$ cat src/rtl/sum_accumulator_pkg.sv
// sum_accumulator_pkg: shared state encoding and widths for the batch sum accumulator.
package sum_accumulator_pkg;
    localparam int SUM_W = 5;
    localparam int CNT_W = 4;
    typedef enum logic [1:0] {IDLE, ACCUM, HOLD} state_t;
endpackage

$ cat src/rtl/batch_counter.sv
// batch_counter: counts accepted sums; last flags that the next accept completes the batch.
import sum_accumulator_pkg::*;
module batch_counter #(
    parameter int BATCH = 4
) (
    input  logic clk,
    input  logic rst,
    input  logic clear,
    input  logic enable,
    output logic last
);
    logic [CNT_W-1:0] count;
    always_ff @(posedge clk) begin
        if (rst || clear) count <= '0;
        else if (enable) count <= count + 1'b1;
    end
    assign last = count == CNT_W'(BATCH - 1);
endmodule

$ cat src/rtl/sum_accumulator.sv
// sum_accumulator: accumulates BATCH 5-bit sums with saturation and holds the total
// behind a valid/ready handshake until the downstream takes it.
import sum_accumulator_pkg::*;
module sum_accumulator #(
    parameter int BATCH = 4,
    parameter int ACC_W = 8
) (
    input  logic             clk,
    input  logic             rst,
    input  logic             in_valid,
    input  logic [SUM_W-1:0] sum_in,
    output logic             in_ready,
    output logic             out_valid,
    input  logic             out_ready,
    output logic [ACC_W-1:0] acc_out,
    output logic             overflow
);
    state_t           state, state_n;
    logic [ACC_W-1:0] acc, acc_n;
    logic             ovf, ovf_n;
    logic             in_xfer, out_xfer, last;
    logic [ACC_W:0]   sum;

    assign in_ready  = state != HOLD;
    assign out_valid = state == HOLD;
    assign in_xfer   = in_valid && in_ready;
    assign out_xfer  = out_valid && out_ready;
    assign acc_out   = acc;
    assign overflow  = ovf;
    assign sum       = {1'b0, acc} + (ACC_W + 1)'(sum_in);

    batch_counter #(.BATCH(BATCH)) u_cnt (
        .clk    (clk),
        .rst    (rst),
        .clear  (out_xfer),
        .enable (in_xfer),
        .last   (last)
    );

    // acc is zero in IDLE, so the first sum goes through the same adder path
    always_comb begin
        state_n = in_xfer ? (last ? HOLD : ACCUM) : out_xfer ? IDLE : state;
        acc_n   = in_xfer ? (sum[ACC_W] ? '1 : sum[ACC_W-1:0]) : out_xfer ? '0 : acc;
        ovf_n   = in_xfer ? (ovf | sum[ACC_W]) : out_xfer ? 1'b0 : ovf;
    end

    always_ff @(posedge clk) begin
        if (rst) begin
            state <= IDLE;
            acc   <= '0;
            ovf   <= 1'b0;
        end else begin
            state <= state_n;
            acc   <= acc_n;
            ovf   <= ovf_n;
        end
    end
endmodule

$ cat config.mk
export PLATFORM = asap7
export DESIGN_NAME = sum_accumulator
export DESIGN_NICKNAME = d
export VERILOG_FILES = /design/src/rtl/sum_accumulator_pkg.sv /design/src/rtl/batch_counter.sv /design/src/rtl/sum_accumulator.sv
export SDC_FILE = /design/constraint.sdc
export NUM_CORES = 1
export LEC_CHECK = 0
export BUFFER_PORTS_ARGS = -buffer_cell BUFx3_ASAP7_75t_R
export CAP_MARGIN = 20
export CORE_MARGIN = 1
export CORE_UTILIZATION = 40
export CORNER = TC
export DETAILED_ROUTE_END_ITERATION = 10
export MAX_ROUTING_LAYER = M5
export PLACE_DENSITY_LB_ADDON = 0.15
export SYNTH_ARGS = -nofsm -noshare
export SYNTH_HDL_FRONTEND = slang
export SYNTH_SLANG_ARGS = --single-unit
$ cat constraint.sdc
# times in ps, capacitances in fF
create_clock -name clk -period 648 [get_ports clk]
set_input_delay 64.8 -clock clk [delete_from_list [all_inputs] [get_ports clk]]
set_output_delay 64.8 -clock clk [all_outputs]
set_load 10 [all_outputs]
==> impl.org, run 1 <==
** Route
- First drt pass iteration count :: 4
- After detailed routing, the total wire length is between 200 and 300 um.
- Vias after detailed routing :: 1115
- In the routed layout, each cell is associated on average with a via count of approximately 6.1.
- Post-route DRC violation count :: 0
- After detailed routing, the average wire length per cell comes to between 1.5 and 2 um.
- Antenna violation net count after detailed routing :: 0
- The detailed router finished its first iteration with 38 violations.

** Yosys
- Post-synthesis cell type count :: 36
- Post-Syn Nets :: 130
- Synthesis inferred 15 register bits.
- The cell count after synthesis came out at 120.
- After synthesis, the share of flip-flops with an asynchronous set or reset is 0.
- Summed instance area of the synthesized netlist :: ~15 um^2
- A synthesized cell averages roughly 0.12 um^2.
- Yosys warning count :: 1
- The share of the Yosys chip area taken by registers is 0.292.
- In the synthesized netlist the dominant register cell turns out to be DFFHQNx1.

** STA
- Period minus WS final :: about 290 ps
- Setup-failing EPs final :: 0
- RSZ-0062 raised after global routing :: false
- The number of slew-limit violations in the final report was 0.
- Clock skew on the completed layout was measured at between 3 and 4 ps.
- Transition time of the tightest slew-check pin :: around 96 ps
- Sum of negative setup slack :: 0 ps
- Relative slew slack :: 0.700
- The final-report hold violation count came to 0.
- Of the available clock period, the critical path in the final layout requires 0.443.
- Timing would allow up to ~3500 MHz.

** Place
- Counting tap cells, the placed design contains a total of about 180 instances.
- Summed over all nets, the half-perimeter wirelength after detailed placement is between 200 and 250 um.
- At the end of routability-driven placement, the weighted congestion stood at 0.562.
- In this run the tool buffered the top-level ports with 19 buffer cells.

** Hold path
- Counting instances, the worst hold path has a depth of 3.
- The path class of the tightest hold or removal check is input port to flip-flop.

** Floorplanning
- The region available for standard cell placement spans about 36 um^2.
- Effective utilization at floorplan :: 0.417
- In this run the core area contains 22 standard-cell rows.
- Total die area :: around 66 um^2
- Chip height :: around 8 um
- Number of top-level pins :: 20
- Die width :: slightly above 8 um

** Setup path
- Flop2flop setup slack :: ~360 ps
- CP cell instances :: INVx3 > NAND2x1 > FAx1 > MAJx2 > OA21x2 > XNOR2x2 > AND3x1 > OA31x2
- At the worst endpoint, the required time is between 600 and 700 ps.
- STA classifies the critical path startpoint as a flip-flop.
- The critical path is of the flip-flop to flip-flop type.
- Stages on worst setup path :: 8
- STA classifies the critical path endpoint as a flip-flop.
- Critical path's top delay family :: adder cells
- On the critical path, the stage with the largest delay is an instance of DFFHQNx1.
- Number of cell instances on the worst register-to-register path :: 8
- Critical Path Max Stage Delay :: about 65 ps
- In this run the worst path has a maximum fanout of 4.
- Sum of buffers and inverters on the critical path :: 1
- Critical path data arrival time :: between 300 and 400 ps

** CTS
- Clock buffer count from CTS :: 3
- In this run, post-CTS hold repair placed 0 buffers.
- Longest Clk Path Bufs :: 2
- Clock insertion delay at the later pin of the skew report :: between 40 and 50 ps
- For this design, the sink count on the clock tree is 15.
- Post-CTS repair timing setup buffer count :: 0
- After clock tree synthesis, the clock-pin slew on the worst setup and hold paths is 29 ps.
- CTS tree :: built
- Post_cts resized :: 0
- H-tree levels :: 1
- The tree is rooted in a BUFx2.

** Outcome
- Run status :: completed

** GRT
- Pin count of the biggest net entering global routing :: 13
- Vias in the first global route :: about 1100
- The first global-routing pass estimated ~480 um of wire.
- For this run, the total global-route usage over all layers was measured as 0.0736.
- The total overflow left after global routing is 0.

** Layout
- For this run, the post-layout net count is 150.
- Signed area change from the synthesized netlist to the final layout :: 20.0%
- Counting the fill cells in the layout gives 210.
- In the final layout, the share of cells above drive strength 1 is 0.482.
- Number of diodes added for antenna fixing :: 0
- The finished layout holds about 180 standard cells, fillers aside.

** Power
- Across the VDD grid, the largest voltage drop is roughly 1.2 mV.
- Pwr/cell area :: a little over 4000 mW/mm^2
- In this run the static leakage power is roughly 0.016 uW.

** Job
- Across the run, the number of max-cap violations was 0.
-- final timing paths --
kind,startpoint,to
max,acc_out[0],acc_out[4]
min,rst,u_cnt.count[1]
max reg2reg,acc_out[0],acc_out[4]
min reg2reg,acc_out[7],acc_out[7]
-- cell usage in the layout (no fill, tap or decap), types with 2 or more instances in the layout --
master    count
INVx2         2
AND4x1        3
OAI21x1       4
INVx4         3
BUFx3        19
AND3x1        6
INVx1        13
DFFHQNx1     15
OR2x2         5
AO22x1        2
AND2x2        6
BUFx2         3
NOR2x1        4
AO22x2        2
OR4x1         3
AND3x2        2
NAND2x1       6
AO21x1        5
NAND3x1       2
OA31x2        3
OA21x2       12
AOI21x1       2
AO221x1       2
AO221x2       2
XOR2x2        2
-- cell usage after synthesis (2+ instances only) --
cell / count / area share
DFFHQNx1: 15 / 0.29
INVx1: 13 / 0.038
OA21x2: 12 / 0.082
AND2x2: 6 / 0.035
AND3x1: 6 / 0.035
NAND2x1: 6 / 0.035
AO21x1: 5 / 0.029
OR2x2: 5 / 0.029
NOR2x1: 4 / 0.023
OAI21x1: 4 / 0.031
AND4x1: 3 / 0.020
INVx4: 3 / 0.018
OA31x2: 3 / 0.044
OR4x1: 3 / 0.020
AND3x2: 2 / 0.014
AO221x1: 2 / 0.019
AO221x2: 2 / 0.021
AO22x1: 2 / 0.018
AO22x2: 2 / 0.019
AOI21x1: 2 / 0.016
BUFx2: 2 / 0.0097
INVx2: 2 / 0.0078
NAND3x1: 2 / 0.021
XOR2x2: 2 / 0.021
-- where the power goes --
part / leakage (uW) / switching (uW) / internal (uW)
Sequential: 0.00334 / 1.99 / 29.1
Combinational: 0.0125 / 12.0 / 9.41
Clock: 0.000512 / 9.43 / 11.2
-- flip-flops by register name, indices dropped and copies added, names as in the netlist --
| register | count |
|---|---|
| acc_out | 8 |
| overflow | 1 |
| state | 2 |
| u_cnt.count | 4 |
-- worst reg2reg max path, stage delays in order (launching register included) --
cell and delay, ps:
DFFHQNx1 65, INVx3 14, NAND2x1 18, FAx1 29
MAJx2 45, OA21x2 27, XNOR2x2 28, AND3x1 25
OA31x2 27
-- cell families after synthesis --
group	count (synthesis)	share of synthesized area
DFF	15	0.292
adders and majority gates	2	0.0224
buffers and inverters	23	0.0924
xor gates and xnor gates	3	0.0321
and+or+nand+nor	40	0.257
AOI/OAI and AO/OA	37	0.304
-- area by class of cell --
| class | instances | area (um^2) | area share |
|---|---|---|---|
| Clock buffer | 4 | 0.423 | 0.0235 |
| Inverter | 19 | 1.02 | 0.0567 |
| Multi-Input combinational cell | 82 | 9.23 | 0.513 |
| Sequential cell | 15 | 4.37 | 0.243 |
| Tap cell | 44 | 1.28 | 0.0713 |
| Timing Repair Buffer | 19 | 1.66 | 0.0924 |
-- stage by stage --
stage	total power (uW)	utilization	hold slack, ps	worst slack (ps)	area [um^2]
3_3_place_gp	53.4	0.489	56.8	353	17.6
6_report	73.1	0.501	55.2	361	18.0
2_1_floorplan	49.6	-	54.3	347	15.0
4_1_cts	73.4	0.501	55.0	361	18.0
5_1_grt	75.2	0.501	56.1	353	18.0
3_5_place_dp	53.6	0.489	57.3	348	17.6
-- layer usage --
layer,track usage,up-vias,routed length [um]
M1,-,455,-
M2,0.123,594,116
M3,0.115,53,139
M4,0.0156,13,16
M5,0.0210,0,11
M6,-,0,0
M7,-,-,0
(Power assumes the default switching activity.)
==> run 2, diff against run 1 <==
ABC_AREA = 1   (was not set)
clock period = 250 ps   (was 648 ps; I/O delays follow)
==> run 2 against run 1 <==
Hold slack lost 44 ps. Critical path type unchanged. Flip-flop and latch count is the same. Highest routed layer unchanged. Global-route usage shrank 0.87 points. Clock-buffer cell count is the same. Non-clock buffer count grew 5. Power grew to 3.1 times the previous value. Largest power group unchanged. Critical path depth shrank 1. Sequential power grew to 2.6 times the previous value. Synthesized area grew 3.7%. Combinational power grew to 3.2 times the previous value. Design area grew 8.6%.
==> impl.org, run 2 <==
** CTS
- The number of sinks handled by clock tree synthesis was 15 (unchanged).
- H-tree levels :: 1 (unchanged)
- Clock buffer count from CTS :: 3 (unchanged)
- The worst-skew pair later-pin latency was 45 ps (was 44 ps).
- Post-CTS clock slew at the launch and capture registers of the worst setup and hold paths :: 31 ps (was 29 ps)
- CTS root buf :: BUFx2 (unchanged)
- The TritonCTS clock tree was built (unchanged).
- The clock tree buffer depth was 2 (unchanged).

** Setup path
- Worst setup startpoint :: acc_out[3] (was acc_out[0])
- CP Max Fanout :: 6 (was 4)
- Sum of buffers and inverters on the critical path :: 1 (unchanged)
- The startpoint of the most critical register-to-register path is acc_out[3] (was acc_out[0]).
- The path depth of the worst reg2reg path came to 7 (was 8).
- Critical path data arrival time :: 279 ps (was 323 ps)
- Type of the setup path with the least slack :: flip-flop to flip-flop (unchanged)
- The gate family responsible for the most delay along the worst path is flip-flops (was adder cells).
- The cell with the biggest individual delay on the critical path is DFFHQNx2 (was DFFHQNx1).
- Required time worst endpoint :: 290 ps (was 684 ps)
- The endpoint class of the critical path is a flip-flop (unchanged).
- Critical Path Max Stage Delay :: 80 ps (was 65 ps)
- The logic depth of the worst setup path including buffers was 7 (was 8).
- CP Launch Type :: flip-flop (unchanged)
- CP cell instances: XNOR2x1 > INVx4 > NOR2x2 > AOI21x1 > NOR2x2 > NAND2x2 > AOI21x1 (was INVx3 > NAND2x1 > FAx1 > MAJx2 > OA21x2 > XNOR2x2 > AND3x1 > OA31x2).

** GRT
- Global-route wire length before repair :: 440 um (was 479 um)
- The largest net degree at the start of global routing is 11 (was 13).
- The overall global routing resource usage came to 0.0649 (was 0.0736).
- Vias in the first global route :: 1076 (was 1131)
- The total overflow reported by the global router came to 0 (unchanged).

** Floorplanning
- The total number of placement rows was 22 (unchanged).
- Core area :: 36.6 um^2 (was 35.9 um^2)
- Effective utilization at floorplan :: 0.425 (was 0.417)
- Chip height :: 8.23 um (was 8.12 um)
- The horizontal die dimension is 8.23 um (was 8.12 um).
- The overall die area is 67.8 um^2 (was 66.0 um^2).
- The I/O pin count came to 20 (unchanged).

** STA
- The number of slew-limit violations in the final report came to 0 (unchanged).
- The pin slew with the least headroom to its limit is 71.9 ps (was 96.1 ps).
- Ratio of final minimum period to clock period :: 0.959 (was 0.443)
- The remaining max-slew budget at the tightest pin is 0.775 (was 0.700).
- The timing-limited maximum frequency was 4170 MHz (was 3490 MHz).
- The final-report hold violation count came to 0 (unchanged).
- The minimum clock period after layout is 240 ps (was 287 ps).
- Setup-failing EPs final :: 0 (unchanged)
- RSZ-0062 raised after global routing: false (unchanged).
- Fin Clk Skew :: 4.74 ps (was 3.23 ps)
- The final setup slack of the worst path came to 10.2 ps (was 361 ps).

** Hold path
- The number of cells traversed by the worst hold path was 3 (unchanged).
- Launch instance of the worst min-delay path :: rst (unchanged)
- Type of the tightest min-delay check :: input port to flip-flop (unchanged)

** Outcome
- Run status :: completed (unchanged)

** Power
- The total power per unit cell area is 11600 mW/mm^2 (was 4060 mW/mm^2).
- VDD IR-drop max :: 3.94 mV (was 1.16 mV)
- Total power of the final layout :: 227 uW (was 73.1 uW)
- The cell leakage power is 0.0172 uW (was 0.0164 uW).

** Yosys
- Largest cells by area after synthesis :: DFFHQNx1 28%, AOI21x1 16%, NAND2x1 12% (was DFFHQNx1 29%, OA21x2 8.2%, OA31x2 4.4%)
- Sequential share of the synthesized area :: 0.281 (was 0.292)
- Avg Inst Size Synth :: 0.117 um^2 (was 0.125 um^2)
- Cell count after synthesis :: 133 (was 120)
- Leading register cell type out of synthesis :: DFFHQNx1 (unchanged)
- Summed instance area of the synthesized netlist :: 15.5 um^2 (was 15.0 um^2)
- The library cell occupying the most area in the post-synthesis netlist is DFFHQNx1 (unchanged).
- Share of Yosys cell area claimed by the top area cell type :: 0.281 (was 0.292)
- Yosys warning count :: 1 (unchanged)
- The number of library cell types mapped by synthesis is 26 (was 36).
- Commonest cells in the netlist :: 21 x AOI21x1, 21 x NAND2x1, 16 x INVx1 (was 15 x DFFHQNx1, 13 x INVx1, 12 x OA21x2)
- The number of synthesized register bits came to 15 (unchanged).
- Post-Syn Nets :: 143 (was 130)
- Share of flip-flops with an asynchronous set or reset :: 0 (unchanged)

** Place
- Pre-CTS setup slack :: 9.88 ps (was 348 ps)
- Number of input and output port buffers inserted :: 19 (unchanged)
- The final weighted congestion in routability-driven placement was 0.524 (was 0.562).
- Placed cell areas :: 18.7 um^2 (was 17.6 um^2)
- The post-DP HPWL is 211 um (was 218 um).

** Layout
- The count of antenna diodes in the layout came to 0 (unchanged).
- The share of post-route cells with drive strength above 1 was 0.363 (was 0.482).
- Most frequent cells in the layout: 23 x BUFx3, 21 x AOI21x1, 20 x NAND2x1 (was 19 x BUFx3, 15 x DFFHQNx1, 13 x INVx1).
- The net count reported at finish is 171 (was 150).
- Most common cell after layout, fill and taps aside :: BUFx3 (unchanged)
- Flip-flop count of the largest register after layout :: 8 (unchanged)
- The synthesis-to-layout area growth came to 25.7% (was 20.0%).
- Final Cell Area :: 19.5 um^2 (was 18.0 um^2)

** Route
- The routed length on M3 is 113 um (was 139 um).
- The sum of M4 wire segment lengths after detailed routing was 17 um (was 16 um).
- Number of design-rule violations left by the first detailed-router iteration :: 10 (was 38)
- WL M2 :: 105 um (was 116 um)
- The wire length after detailed routing came to 241 um (was 283 um).
- The first-pass detailed-route iteration total came to 2 (was 4).
- Post-detailed-route wirelength per cell :: 1.18 um (was 1.55 um)
- Post-route DRC violation count :: 0 (unchanged)
- Vias after detailed routing :: 1043 (was 1115)
- Post-detailed-route via-to-cell ratio :: 5.11 (was 6.09)
- Antenna violation net count after detailed routing :: 0 (unchanged)

** Job
- The number of max-cap violations was 0 (unchanged).
## run 2: changes by cell type in the layout (fill, tap and decap cells not counted), sizes merged, moves of 4 or more
cell	previous run	this run
AOI21	2	21
OA21	12	2
NAND2	6	24
INV	19	28
BUF	23	28
NOR2	4	13
AND2	7	1
AO22	4	0
AND3	8	4
AO221	4	0
## run 2: through the flow
stage / std cells / setup TNS, ps / hold slack (ps) / utilization
2_1_floorplan: 133 / -16.6 / 43.2 / -
3_3_place_gp: 198 / 0 / 50.2 / 0.512
3_5_place_dp: 198 / 0 / 50.0 / 0.512
4_1_cts: 203 / 0 / 10.4 / 0.531
5_1_grt: 204 / 0 / 9.31 / 0.534
6_report: 204 / 0 / 11.2 / 0.534
## run 2: per-layer routing
| metal | share of wire | GRT usage | vias up |
|---|---|---|---|
| M7 | 0 | - | - |
| M2 | 0.44 | 0.108 | 535 |
| M3 | 0.47 | 0.0985 | 32 |
| M5 | 0.021 | 0.00902 | 0 |
| M1 | - | - | 465 |
| M4 | 0.071 | 0.0270 | 11 |
| M6 | 0 | - | 0 |
## run 2: timing repair
action                                  in CTS  in global routing
endpoints found under the setup margin       0                  2
setup buffers                                0                  1
endpoints found under the hold margin        8                  0
hold buffers                                 1                  0
resized for setup                            0                  1
## run 2: worst paths after layout
| path | endpoint | slack, ps |
|---|---|---|
| worst max-delay path | acc_out[4] | 10 |
| worst min-delay path | acc_out[3] | 11 |
| worst max register to register | acc_out[4] | 10 |
| worst min register to register | overflow | 53 |
## run 2: worst min-delay path, delay by kind of cell
kind                   cells  cell delay, ps
buffers and inverters      2              38
AO/OA/AOI/OAI              1              11
## run 2: cell type report
class	count	area (um^2)
Clock buffer	4	0.656
Fill cell	212	17.0
Inverter	28	1.53
Multi-Input combinational cell	89	9.59
Sequential cell	15	4.39
Tap cell	44	1.28
Timing Repair Buffer	24	2.08
## run 2: cell families (layout without fill, tap and decap cells)
kind of cell             after synthesis  after routing  synth area share
flip-flops                            15             15             0.281
adder cells (fa/ha/maj)                1              1            0.0131
buffers and inverters                 29             56             0.105
AND/OR/NAND/NOR                       51             51             0.311
XOR/XNOR                               4              4            0.0422
AO/OA/AOI/OAI                         33             33             0.248
## run 2: power breakdown
part / total, uW / switching [uW] / internal, uW
clock network: 77.2 / 25.2 / 52.0
registers: 81.2 / 5.19 / 76.0
logic: 68.4 / 42.8 / 25.5
